**config.mk**
```make
export PLATFORM = asap7
export DESIGN_NAME = idma_backend_arbiter_flat
export DESIGN_NICKNAME = d
export VERILOG_FILES = /design/src/rtl/idma_backend_arbiter_if.sv /design/src/rtl/idma_backend_arbiter.sv /design/src/flat_wrapper.sv
export SDC_FILE = /design/constraint.sdc
export NUM_CORES = 1
export LEC_CHECK = 0
export ABC_AREA = 1
export CORE_AREA = 0.5 0.5 27 27.2
export CORNER = TC
export CTS_BUF_LIST = BUFx8_ASAP7_75t_R
export CTS_CLUSTER_SIZE = 40
export DETAILED_ROUTE_END_ITERATION = 10
export DIE_AREA = 0 0 27.5 27.7
export DONT_BUFFER_PORTS = 1
export PLACE_DENSITY = 0.3
export SYNTH_ARGS = -nofsm -noshare
export SYNTH_HDL_FRONTEND = slang
export SYNTH_SLANG_ARGS = --single-unit
```
**constraint.sdc**
```tcl
# times in ps, capacitances in fF
create_clock -name clk_i -period 1410 [get_ports clk_i]
set_clock_uncertainty 10 [all_clocks]
set_input_delay 141 -clock clk_i [delete_from_list [all_inputs] [get_ports clk_i]]
set_output_delay 141 -clock clk_i [all_outputs]
set_load 10 [all_outputs]
```
**src/rtl/idma_backend_arbiter_if.sv**
```systemverilog
// Handshake bundle between the frontends, the shared iDMA backend and the arbiter.
// The arbiter takes the slave modport; the surrounding system takes the master modport.
interface idma_backend_arbiter_if #(
  parameter int NumReq         = 4,
  parameter int ReqWidth       = 128,
  parameter int RspWidth       = 64,
  parameter int MaxOutstanding = 8
);
  localparam int CntW = $clog2(MaxOutstanding + 1);

  logic [NumReq*ReqWidth-1:0] req_i;
  logic [NumReq-1:0]          req_valid_i;
  logic [NumReq-1:0]          req_ready_o;
  logic [RspWidth-1:0]        rsp_o;
  logic [NumReq-1:0]          rsp_valid_o;
  logic [NumReq-1:0]          rsp_ready_i;
  logic [ReqWidth-1:0]        be_req_o;
  logic                       be_req_valid_o;
  logic                       be_req_ready_i;
  logic [RspWidth-1:0]        be_rsp_i;
  logic                       be_rsp_valid_i;
  logic                       be_rsp_ready_o;
  logic [CntW-1:0]            outstanding_o;
  logic                       busy_o;
  logic                       err_o;

  modport slave (
    input  req_i, req_valid_i, rsp_ready_i, be_req_ready_i, be_rsp_i, be_rsp_valid_i,
    output req_ready_o, rsp_o, rsp_valid_o, be_req_o, be_req_valid_o, be_rsp_ready_o,
           outstanding_o, busy_o, err_o
  );

  modport master (
    output req_i, req_valid_i, rsp_ready_i, be_req_ready_i, be_rsp_i, be_rsp_valid_i,
    input  req_ready_o, rsp_o, rsp_valid_o, be_req_o, be_req_valid_o, be_rsp_ready_o,
           outstanding_o, busy_o, err_o
  );
endinterface

```
**src/rtl/idma_backend_arbiter.sv**
```systemverilog
// Round-robin merge of NumReq frontends onto one iDMA backend; in-order responses are
// steered back to their requester through an owner FIFO.
//
// state     | meaning
// ST_FREE   | grant follows the round-robin search from rr_q
// ST_LOCKED | backend stalled a valid request; grant pinned to lock_idx_q
module idma_backend_arbiter #(
  parameter int NumReq         = 4,
  parameter int ReqWidth       = 128,
  parameter int RspWidth       = 64,
  parameter int MaxOutstanding = 8
) (
  input logic              clk_i,
  input logic              rst_i,
  idma_backend_arbiter_if.slave bus
);
  localparam int IdxW = $clog2(NumReq);
  localparam int PtrW = $clog2(MaxOutstanding);
  localparam int CntW = $clog2(MaxOutstanding + 1);

  typedef enum logic {ST_FREE, ST_LOCKED} lock_state_e;

  lock_state_e     state_q, state_d;
  logic [IdxW-1:0] rr_q, lock_idx_q;
  logic [IdxW-1:0] owner_q [MaxOutstanding];
  logic [PtrW-1:0] wr_ptr_q, rd_ptr_q;
  logic [CntW-1:0] count_q;
  logic            err_q;

  logic [IdxW-1:0] pick, grant, head, cand;
  logic            found, full, empty, be_req_valid, req_hs, rsp_hs, spurious;
  int              idx;

  assign full  = (count_q == CntW'(MaxOutstanding));
  assign empty = (count_q == '0);
  assign head  = owner_q[rd_ptr_q];

  always_comb begin
    pick  = rr_q;
    found = 1'b0;
    idx   = 0;
    cand  = '0;
    for (int i = 0; i < NumReq; i++) begin
      idx = int'(rr_q) + i;
      if (idx >= NumReq) idx = idx - NumReq;
      cand = IdxW'(idx);
      if (!found && bus.req_valid_i[cand]) begin
        pick  = cand;
        found = 1'b1;
      end
    end
  end

  assign grant = (state_q == ST_LOCKED) ? lock_idx_q : pick;

  // Outputs are held quiet while reset is asserted, not just after the next edge.
  always_comb begin
    be_req_valid       = !rst_i && !full && bus.req_valid_i[grant];
    req_hs             = be_req_valid && bus.be_req_ready_i;
    bus.be_req_valid_o = be_req_valid;
    bus.be_req_o       = bus.req_i[int'(grant)*ReqWidth +: ReqWidth];
    bus.req_ready_o    = '0;
    bus.req_ready_o[grant] = req_hs;
  end

  always_comb begin
    bus.rsp_o          = bus.be_rsp_i;
    bus.rsp_valid_o    = '0;
    bus.be_rsp_ready_o = 1'b1;
    rsp_hs             = 1'b0;
    spurious           = empty && bus.be_rsp_valid_i;
    if (!empty) begin
      bus.rsp_valid_o[head] = bus.be_rsp_valid_i;
      bus.be_rsp_ready_o    = bus.rsp_ready_i[head];
      rsp_hs                = bus.be_rsp_valid_i && bus.rsp_ready_i[head];
    end
  end

  assign bus.outstanding_o = count_q;
  assign bus.busy_o        = (count_q != '0) || be_req_valid;
  assign bus.err_o         = err_q;

  always_comb begin
    state_d = ST_FREE;
    if (be_req_valid && !bus.be_req_ready_i) state_d = ST_LOCKED;
  end

  always_ff @(posedge clk_i or posedge rst_i) begin
    if (rst_i) begin
      state_q    <= ST_FREE;
      lock_idx_q <= '0;
      rr_q       <= '0;
      wr_ptr_q   <= '0;
      rd_ptr_q   <= '0;
      count_q    <= '0;
      err_q      <= 1'b0;
    end else begin
      state_q <= state_d;
      if (state_d == ST_LOCKED) lock_idx_q <= grant;
      if (req_hs) begin
        rr_q     <= (grant == IdxW'(NumReq - 1)) ? '0 : grant + 1'b1;
        wr_ptr_q <= (wr_ptr_q == PtrW'(MaxOutstanding - 1)) ? '0 : wr_ptr_q + 1'b1;
      end
      if (rsp_hs) rd_ptr_q <= (rd_ptr_q == PtrW'(MaxOutstanding - 1)) ? '0 : rd_ptr_q + 1'b1;
      case ({req_hs, rsp_hs})
        2'b10:   count_q <= count_q + 1'b1;
        2'b01:   count_q <= count_q - 1'b1;
        default: count_q <= count_q;
      endcase
      if (spurious) err_q <= 1'b1;
    end
  end

  // Owner entries need no reset: the count alone decides which are live.
  always_ff @(posedge clk_i) begin
    if (req_hs) owner_q[wr_ptr_q] <= grant;
  end
endmodule

```
**src/flat_wrapper.sv**
```systemverilog
// flat-port wrapper written by rule: the top's interface ports become plain ports
module idma_backend_arbiter_flat 
#(
  parameter int NumReq         = 4,
  parameter int ReqWidth       = 128,
  parameter int RspWidth       = 64,
  parameter int MaxOutstanding = 8
)
  (clk_i, rst_i, bus_req_i, bus_req_valid_i, bus_rsp_ready_i, bus_be_req_ready_i, bus_be_rsp_i, bus_be_rsp_valid_i, bus_req_ready_o, bus_rsp_o, bus_rsp_valid_o, bus_be_req_o, bus_be_req_valid_o, bus_be_rsp_ready_o, bus_outstanding_o, bus_busy_o, bus_err_o);
  idma_backend_arbiter_if #(.NumReq(NumReq), .ReqWidth(ReqWidth), .RspWidth(RspWidth), .MaxOutstanding(MaxOutstanding)) bus_i ();
  input logic clk_i;
  input logic rst_i;
  input wire logic [$bits(bus_i.req_i)-1:0] bus_req_i;
  input wire logic [$bits(bus_i.req_valid_i)-1:0] bus_req_valid_i;
  input wire logic [$bits(bus_i.rsp_ready_i)-1:0] bus_rsp_ready_i;
  input wire logic [$bits(bus_i.be_req_ready_i)-1:0] bus_be_req_ready_i;
  input wire logic [$bits(bus_i.be_rsp_i)-1:0] bus_be_rsp_i;
  input wire logic [$bits(bus_i.be_rsp_valid_i)-1:0] bus_be_rsp_valid_i;
  output wire logic [$bits(bus_i.req_ready_o)-1:0] bus_req_ready_o;
  output wire logic [$bits(bus_i.rsp_o)-1:0] bus_rsp_o;
  output wire logic [$bits(bus_i.rsp_valid_o)-1:0] bus_rsp_valid_o;
  output wire logic [$bits(bus_i.be_req_o)-1:0] bus_be_req_o;
  output wire logic [$bits(bus_i.be_req_valid_o)-1:0] bus_be_req_valid_o;
  output wire logic [$bits(bus_i.be_rsp_ready_o)-1:0] bus_be_rsp_ready_o;
  output wire logic [$bits(bus_i.outstanding_o)-1:0] bus_outstanding_o;
  output wire logic [$bits(bus_i.busy_o)-1:0] bus_busy_o;
  output wire logic [$bits(bus_i.err_o)-1:0] bus_err_o;
  assign bus_i.req_i = bus_req_i;
  assign bus_i.req_valid_i = bus_req_valid_i;
  assign bus_i.rsp_ready_i = bus_rsp_ready_i;
  assign bus_i.be_req_ready_i = bus_be_req_ready_i;
  assign bus_i.be_rsp_i = bus_be_rsp_i;
  assign bus_i.be_rsp_valid_i = bus_be_rsp_valid_i;
  assign bus_req_ready_o = bus_i.req_ready_o;
  assign bus_rsp_o = bus_i.rsp_o;
  assign bus_rsp_valid_o = bus_i.rsp_valid_o;
  assign bus_be_req_o = bus_i.be_req_o;
  assign bus_be_req_valid_o = bus_i.be_req_valid_o;
  assign bus_be_rsp_ready_o = bus_i.be_rsp_ready_o;
  assign bus_outstanding_o = bus_i.outstanding_o;
  assign bus_busy_o = bus_i.busy_o;
  assign bus_err_o = bus_i.err_o;
  idma_backend_arbiter #(.NumReq(NumReq), .ReqWidth(ReqWidth), .RspWidth(RspWidth), .MaxOutstanding(MaxOutstanding)) u_core (.clk_i(clk_i), .rst_i(rst_i), .bus(bus_i));
endmodule
```
==> impl_metrics.csv, run 1 <==
group,metric,value,unit
outcome,status,"finished, final reports clean",
critical_path,cpMaxStageDelayCell,"NOR2x1",
critical_path,setup.worst_path.start_class,"register",
routing,ant_nets,0,
cts,cts_tree,"built",
critical_path,r2r-end,"u_core.bus.outstanding_o[2]$_DFFE_PP0P_",
sta,rsz0062_at_grt,"no",
yosys,synth_xor_area_share,1.12,%
critical_path,cp_cell_sequence,"INVx3 > NAND2x1 > AOI21x1 > INVx1 > AOI21x1 > OAI21x1 > NAND2x1 > AOI21x1 > NOR2x2 > INVx4 > NOR2x1 > BUFx6f > AO22x1 > AO21x1",
yosys,netlist_top_cells_area,"AO21x1, AO22x1, AND3x1",
yosys,async_reset_ff_share,50.0,%
global_route,gr-usage-all-layers,8.54,%
critical_path,slowest_delay,144,ps
sta,tns,0,ps
worst_hold_path,hold_depth,2,
routing,dr.pass1.iters,4,
place,place_area,98.1,um^2
cts,clock-root-buffer,"BUFx8",
yosys,ys_top_cells_by_count,"AO21x1, BUFx2, AND3x1",
yosys,synth_compound_area_share,47.4,%
critical_path,cp_top_family,"simple AND/OR/NAND/NOR gates",
global_route,first_global_vias,8882,
sta,max_freq,941,MHz
global_route,grt-ovfl-total,0,
cells_and_area,syn_to_final_growth,-2.16,%
critical_path,critical_path_class,"register to primary output",
sta,period_needed,1063,ps
flow_run,max_cap_viol_count,0,
worst_hold_path,min_path_type,"register to register",
global_route,grt_max_degree,92,
yosys,yosysSeqAreaShare,10.5,%
yosys,ys_ff_latch,32,
cts,hold_buffers,0,
routing,wl_m2,1770,um
worst_hold_path,hold_end,"u_core.owner_q[3][0]$_DFFE_PP_",
yosys,syn_area_per_cell,0.101,um^2
critical_path,end_kind,"primary output",
critical_path,ff2ff_path_depth,22,
cells_and_area,drive_gt1_share,6.16,%
cells_and_area,fin_area,99.6,um^2
critical_path,r2r-start,"u_core.rr_q[0]$_DFFE_PP0P_",
cts,cts.sinks,32,
cts,insertion_delay,48,ps
yosys,synthCells,1005,
yosys,synth_top_area_share,23.5,%
worst_hold_path,hold_start,"u_core.owner_q[3][0]$_DFFE_PP_",
yosys,synthFlopType,"DFFHQNx1",
yosys,synth_top_area_cell,"AO21x1",
sta,max_slew.worst_pin.slew,273,ps
cts,cts_resized,0,
die,fp.dieW,27.5,um
place,port_buffers,0,
cells_and_area,fin_nets,1464,
routing,wl_m4,1020,um
yosys,synth_cell_type_count,34,
critical_path,crit_path_max_fanout,91,
sta,post-route-period-util,75.4,%
die,initial_core_util,14.5,%
place,dp_hpwl,4870,um
routing,drt_iter0_markers,196,
critical_path,critPathBufInv,4,
cells_and_area,diodes,0,
cells_and_area,postLayoutCoreUtil,14.2,%
die,io_pins,796,
routing,vias,9677,
cts,cts_setup_buffers,0,
critical_path,cp_common_cell,"AOI21x1",
cts,cts_buffer_depth,2,
routing,wl,5810,um
die,die_y,27.7,um
yosys,synth.most_common_cell,"AO21x1",
routing,wl_per_cell,5.18,um
sta,maxSlewViolCount,0,
sta,hold_violations,0,
cts,clk_pin_slew_worst_paths,15,ps
yosys,yosys.area_share.simple,25.8,%
critical_path,crit_required,1259,ps
critical_path,arrival,912,ps
sta,maxSlewHeadroom,14.8,%
cts,htree_levels,2,
cts,cts_buffers,5,
yosys,synth_comb_area_leader,"compound AO/OA/AOI/OAI gates",
global_route,grt_pass1_wl,7400,um
sta,finalSetupViolCount,0,
die,core_area,700,um^2
die,num_rows,98,
yosys,synth_area,102,um^2
routing,dr_wl_m3,1970,um
die,dieArea,762,um^2
place,gp_congestion,0.596,
routing,routed_via_density,8.62,
critical_path,regToRegSetupSlack,549,ps
yosys,yosysWarnings,1,
yosys,synth_fa_ha_area_share,0.201,%
routing,drcViolationCount,0,
==> worst min-delay path, stage by stage (launching register included) <==
cell and delay [ps]:
DFFHQNx1 51, AO21x1 18, NAND2x1 9
==> cells in the final DEF, fill, tap and decap left out, drive strengths merged <==
cell	synthesis	final
NAND2	63	63
OAI22	1	1
NAND3	14	14
AOI21	21	21
OA21	10	10
AO22	128	128
OR4	3	3
OA211	1	1
OAI21	32	32
TIEHI	1	16
XNOR2	1	1
INV	61	64
AO21	274	274
DFFHQN	16	16
NOR3	3	3
DFFASRHQN	16	16
NOR2	42	42
OR3	9	9
AND2	4	4
BUF	161	14
XOR2	6	6
AND3	137	137
FA	1	1
==> layout make-up <==
| cell class | count | area (um^2) |
|---|---|---|
| Clock buffer | 5 | 0.875 |
| Clock inverter | 3 | 0.190 |
| Fill cell | 2871 | 601 |
| Inverter | 61 | 2.80 |
| Multi-Input combinational cell | 750 | 75.8 |
| Sequential cell | 32 | 10.7 |
| Tap cell | 246 | 7.17 |
| Tie cell | 16 | 0.700 |
| Timing Repair Buffer | 9 | 1.31 |
==> registers in the layout, summed over array words and instances, names as in the netlist <==
register                  count
u_core.bus.err_o              1
u_core.lock_idx_q             2
u_core.state_q                1
u_core.rd_ptr_q               3
u_core.bus.outstanding_o      4
u_core.rr_q                   2
u_core.wr_ptr_q               3
u_core.owner_q               16
==> metrics by stage <==
| step | setup WS, ps | hold slack [ps] | std cells |
|---|---|---|---|
| final | 347 | 54.3 | 1122 |
| after global routing | 299 | 57.4 | 1122 |
| after CTS | 359 | 54.0 | 1121 |
| after detailed placement | 413 | 53.8 | 1113 |
| after global placement | 425 | 52.9 | 1113 |
| after floorplan | 738 | 50.4 | 1020 |
==> worst max path at each step <==
| stage | startpoint | endpoint | cells past startpoint |
|---|---|---|---|
| after floorplan | bus_req_valid_i[0] | bus_be_req_o[100] | 17 |
| after global placement | u_core.rr_q[0]$_DFFE_PP0P_ | bus_be_req_o[80] | 14 |
| after detailed placement | u_core.rr_q[0]$_DFFE_PP0P_ | bus_be_req_o[52] | 14 |
| after CTS | u_core.rr_q[0]$_DFFE_PP0P_ | bus_be_req_o[52] | 14 |
| after global routing | u_core.rr_q[0]$_DFFE_PP0P_ | bus_be_req_o[52] | 14 |
| final | u_core.rr_q[0]$_DFFE_PP0P_ | bus_be_req_o[52] | 14 |
==> layer usage <==
metal  share of wire [%]  up-vias  GRT usage (%)
M1                     -     3276              -
M2                    31     4896           15.4
M3                    34      999           12.6
M4                    18      418           6.90
M5                    15       78           7.05
M6                   2.8       10           2.36
M7                  0.10        -              0
==> kinds of logic after synthesis <==
group | count (synthesis)
AOI/OAI and AO/OA | 467
and+or+nand+nor | 275
buffers and inverters | 222
DFF | 32
xor gates and xnor gates | 7
adders and majority gates | 1
other | 1
Power of run 1 is left out: the tool's default activity adds up to more than one toggle a clock period on the data nets, which glitch-free logic cannot reach.
==> inputs of run 2 (changes only) <==
Settings changed: ABC_AREA 1 to 0, CORE_AREA 0.5 0.5 27 27.2 to 0.5 0.5 26.5 26.7, DIE_AREA 0 0 27.5 27.7 to 0 0 27 27.2.
Clock period 1410 ps to 955 ps, I/O delays scaled along.
==> impl_metrics.csv, run 2 <==
group,metric,value,unit
outcome,status,"finished, violations left",
outcome,violations,"max-slew violations",
yosys,ys_ff_latch,32,
yosys,synth_fa_ha_area_share,0.186,%
die,die_y,27.2,um
global_route,first_global_vias,9251,
cells_and_area,fin_nets,1612,
critical_path,cp_cell_sequence,"AND2x4 > AO21x1 > AO32x1 > OAI21x1 > BUFx6f > AND2x2 > AO21x1 > OA21x2",
sta,tns,0,ps
critical_path,cpMaxStageDelayCell,"DFFASRHQNx1",
sta,finalSetupViolCount,0,
routing,ant_nets,0,
place,gp_congestion,0.584,
critical_path,cp_common_cell,"AO21x1",
critical_path,arrival,582,ps
cts,hold_buffers,0,
cts,insertion_delay,48,ps
die,core_area,672,um^2
yosys,synth_compound_area_share,30.0,%
sta,max_freq,1450,MHz
critical_path,r2r-end,"u_core.bus.outstanding_o[2]$_DFFE_PP0P_",
yosys,yosysSeqAreaShare,9.77,%
cts,htree_levels,2,
sta,holdWs,37.9,ps
yosys,syn_area_per_cell,0.0957,um^2
flow_run,max_cap_viol_count,0,
sta,rsz0062_at_grt,"no",
cells_and_area,diodes,0,
yosys,synth_area,110,um^2
cells_and_area,largest_reg_flops,16,
routing,drcViolationCount,0,
yosys,async_reset_ff_share,50.0,%
yosys,yosys.area_share.simple,47.1,%
yosys,synthFlopType,"DFFHQNx1",
critical_path,end_kind,"primary output",
sta,max_slew.worst_pin.slew,405,ps
place,place_area,107,um^2
critical_path,critical_path_class,"register to primary output",
yosys,synth_xor_area_share,1.31,%
cells_and_area,final_cell_mix,"AND2x2, OA21x2, AO21x1",
yosys,netlist_top_cells_area,"AND2x2, OA21x2, AO21x1",
routing,vias,9630,
global_route,grt-ovfl-total,0,
cts,clk_pin_slew_worst_paths,16,ps
yosys,synth_top_area_cell,"AND2x2",
cts,cts.sinks,32,
cts,cts_buffer_depth,2,
critical_path,setup.worst_path.start_class,"register",
yosys,synth_cell_type_count,30,
yosys,synthCells,1148,
worst_hold_path,min_path_type,"input pin to register",
cts,cts_resized,0,
critical_path,r2r-start,"u_core.rr_q[0]$_DFFE_PP0P_",
routing,drt_iter0_markers,147,
yosys,yosysWarnings,1,
sta,setup_ws,267,ps
sta,post-route-period-util,72.0,%
sta,hold_violations,0,
worst_hold_path,hold_end,"u_core.bus.err_o$_DFFE_PP0P_",
die,num_rows,96,
die,io_pins,796,
cells_and_area,regMostFlops,"u_core.owner_q",
critical_path,crit_required,850,ps
global_route,grt_max_degree,136,
worst_hold_path,hold_depth,2,
yosys,synth_comb_area_leader,"simple AND/OR/NAND/NOR gates",
yosys,synth_top_area_share,31.7,%
cts,cts_setup_buffers,0,
place,place_ws,355,ps
place,dp_hpwl,3470,um
routing,wl,4280,um
sta,period_needed,688,ps
critical_path,slowest_delay,84,ps
routing,routed_via_density,7.61,
yosys,synth.most_common_cell,"AND2x2",
routing,dr_wl_m3,1520,um
yosys,ys_top_cells_by_count,"AND2x2, BUFx2, OA21x2",
routing,wl_m4,695,um
cells_and_area,syn_to_final_growth,-0.637,%
routing,dr.pass1.iters,3,
cts,cts_buffers,5,
worst_hold_path,hold_start,"bus_be_rsp_valid_i",
die,initial_core_util,16.4,%
critical_path,crit_path_max_fanout,129,
place,port_buffers,0,
cts,clock-root-buffer,"BUFx8",
global_route,gr-usage-all-layers,6.39,%
cts,cts_tree,"built",
die,dieArea,734,um^2
routing,wl_per_cell,3.38,um
global_route,grt_pass1_wl,5820,um
cells_and_area,drive_gt1_share,58.1,%
cells_and_area,layout_commonest_cell,"AND2x2",
critical_path,regToRegSetupSlack,402,ps
sta,maxSlewViolCount,88,
sta,maxSlewHeadroom,-26.5,%
routing,wl_m2,1350,um
cells_and_area,fin_area,109,um^2
die,fp.dieW,27,um
critical_path,ff2ff_path_depth,14,
-- run 2: cell types whose count changed after synthesis, sizes merged, moves of 12 or more --
cell   change
NAND2     -48
AND2     +396
OA21     +138
NOR2      -30
AND3     -124
NAND3     -14
OR3      +132
AO22     -127
OAI21     -20
INV       -33
AOI21     -12
AO21     -130
-- run 2: final cells by class --
type	instances	area [um^2]
Clock buffer	5	0.875
Clock inverter	3	0.233
Fill cell	2817	563
Inverter	28	1.22
Multi-Input combinational cell	930	86.3
Sequential cell	32	10.7
Tap cell	241	7.03
Tie cell	16	0.700
Timing Repair Buffer	10	2.04
-- run 2: worst max-delay path by stage --
stage,to,cells past startpoint,from,slack (ps)
floorplan,bus_be_req_o[60],9,bus_req_valid_i[2],495
global placement,bus_be_req_o[119],8,bus_req_valid_i[2],370
detailed placement,bus_be_req_o[22],8,u_core.rr_q[0]$_DFFE_PP0P_,355
CTS,bus_be_req_o[119],8,u_core.rr_q[0]$_DFFE_PP0P_,311
global route,bus_be_req_o[119],9,u_core.rr_q[0]$_DFFE_PP0P_,258
finish,bus_be_req_o[47],8,u_core.rr_q[0]$_DFFE_PP0P_,267
-- run 2: worst max-delay path: cells and delay by family (launching register included) --
kind | cells | cell delay (ps)
buffers and inverters | 1 | 45
flip-flops | 1 | 84
AO/OA/AOI/OAI | 5 | 181
AND/OR/NAND/NOR | 2 | 94
-- run 2: cell families after synthesis --
group | after synthesis
buffers and inverters | 185
DFF | 32
xor gates and xnor gates | 9
other | 1
AOI/OAI and AO/OA | 331
and+or+nand+nor | 589
adders and majority gates | 1
-- run 2: through the flow --
step	cells	util, %
2_1_floorplan	1163	-
3_3_place_gp	1255	16.0
3_5_place_dp	1255	16.0
4_1_cts	1263	16.1
5_1_grt	1265	16.3
6_report	1265	16.3
-- run 2: metal layers --
metal | GRT usage [%] | vias up
M2 | 11.9 | 4736
M3 | 9.93 | 862
M7 | 0 | -
M4 | 4.69 | 476
M5 | 5.16 | 54
M1 | - | 3496
M6 | 1.00 | 6
Power of run 2 is left out for the same reason.
==> inputs of run 3 (changes only) <==
Clock period 955 ps to 560 ps, I/O delays scaled along.
==> impl_metrics.csv, run 3 (synthesis results as in run 2) <==
group,metric,value,unit
outcome,status,"finished, final reports clean",
global_route,grt_max_degree,136,
critical_path,ff2ff_path_depth,13,
sta,max_slew.worst_pin.slew,266,ps
worst_hold_path,hold_end,"u_core.state_q$_DFF_PP0_",
critical_path,crit_required,494,ps
sta,rsz0062_at_grt,"no",
routing,routed_via_density,7.58,
routing,drt_iter0_markers,165,
sta,post-route-period-util,97.5,%
routing,dr.pass1.iters,4,
global_route,first_global_vias,9371,
die,die_y,27.2,um
die,num_rows,96,
global_route,grt_pass1_wl,5980,um
die,core_area,672,um^2
routing,dr_wl_m3,1570,um
cells_and_area,regMostFlops,"u_core.owner_q",
cts,insertion_delay,48,ps
cells_and_area,syn_to_final_growth,0.199,%
routing,vias,9673,
critical_path,r2r-end,"u_core.bus.outstanding_o[2]$_DFFE_PP0P_",
cells_and_area,drive_gt1_share,58.4,%
cts,clk_pin_slew_worst_paths,13,ps
global_route,grt-ovfl-total,0,
routing,ant_nets,0,
critical_path,arrival,480,ps
critical_path,critical_path_class,"register to primary output",
flow_run,max_cap_viol_count,0,
routing,wl,4370,um
die,initial_core_util,16.4,%
cts,cts_buffers,5,
critical_path,setup.worst_path.start_class,"register",
cells_and_area,layout_commonest_cell,"AND2x2",
worst_hold_path,min_path_type,"input pin to register",
cells_and_area,final_cell_mix,"AND2x2, OA21x2, AO21x1",
sta,maxSlewHeadroom,17.0,%
routing,wl_m2,1430,um
die,dieArea,734,um^2
place,place_ws,78.5,ps
die,fp.dieW,27,um
cells_and_area,diodes,0,
critical_path,crit_start,"u_core.rr_q[1]$_DFFE_PP0P_",
cts,clock-root-buffer,"BUFx8",
sta,maxSlewViolCount,0,
worst_hold_path,hold_depth,2,
place,port_buffers,0,
place,dp_hpwl,3580,um
cts,cts_buffer_depth,2,
sta,setup_ws,13.7,ps
cells_and_area,fin_nets,1623,
critical_path,r2r-start,"u_core.rr_q[1]$_DFFE_PP0P_",
sta,tns,0,ps
critical_path,end_kind,"primary output",
cts,cts_tree,"built",
sta,hold_violations,0,
critical_path,regToRegSetupSlack,89,ps
sta,finalSetupViolCount,0,
routing,wl_m4,674,um
cells_and_area,largest_reg_flops,16,
global_route,gr-usage-all-layers,6.61,%
critical_path,crit_path_max_fanout,135,
cts,cts.sinks,32,
sta,max_freq,1830,MHz
place,gp_congestion,0.585,
sta,period_needed,546,ps
routing,wl_per_cell,3.43,um
cts,htree_levels,2,
routing,drcViolationCount,0,
die,io_pins,796,
worst_hold_path,hold_start,"bus_be_req_ready_i",
[run 3: metrics by stage]
step                      area (um^2)  util [%]  hold slack [ps]  std cells
after floorplan                   111         -             39.5       1163
after global placement            109      16.2             43.9       1267
after detailed placement          109      16.2             43.1       1267
after CTS                         110      16.4             12.0       1276
after global routing              110      16.4             12.8       1276
final                             110      16.4             13.0       1276
[run 3: final cells by class]
type	count	area (um^2)
clock buffers	6	1.05
clock inverters	2	0.0875
fillers	2906	562
inverters	28	1.22
multi-input cells	930	86.3
flip-flops and latches	32	10.7
well taps	241	7.03
tie cells	16	0.700
repair buffers	21	2.93
[run 3: critical path: stages, from the launching register on]
cell and delay (ps):
DFFASRHQNx1 75, INVx1 39, AND3x1 34, OA31x2 32, AOI21x1 19, BUFx24 41, OR3x1 70, OA21x2 39
[run 3: worst max-delay path by stage]
stage                                              end  slack, ps
2_1_floorplan  u_core.bus.outstanding_o[2]$_DFFE_PP0P_        112
3_3_place_gp                          bus_be_req_o[17]         87
3_5_place_dp                          bus_be_req_o[80]         79
4_1_cts                               bus_be_req_o[80]         26
5_1_grt                               bus_be_req_o[80]          2
6_report                             bus_be_req_o[119]         14
[run 3: what timing repair did]
action                     CTS  global route
resized for setup            0             1
setup buffers                0             0
hold buffers                 1             0
setup endpoints to repair    0            12
hold endpoints to repair     1             0
[run 3: metal layers]
metal / share of wire, % / track usage, % / up-vias
M3: 36 / 10.6 / 869
M1: - / - / 3518
M5: 15 / 5.02 / 48
M2: 33 / 12.7 / 4778
M7: 0 / 0 / -
M4: 15 / 4.36 / 454
M6: 1.4 / 1.00 / 6
Power of run 3 is left out for the same reason.
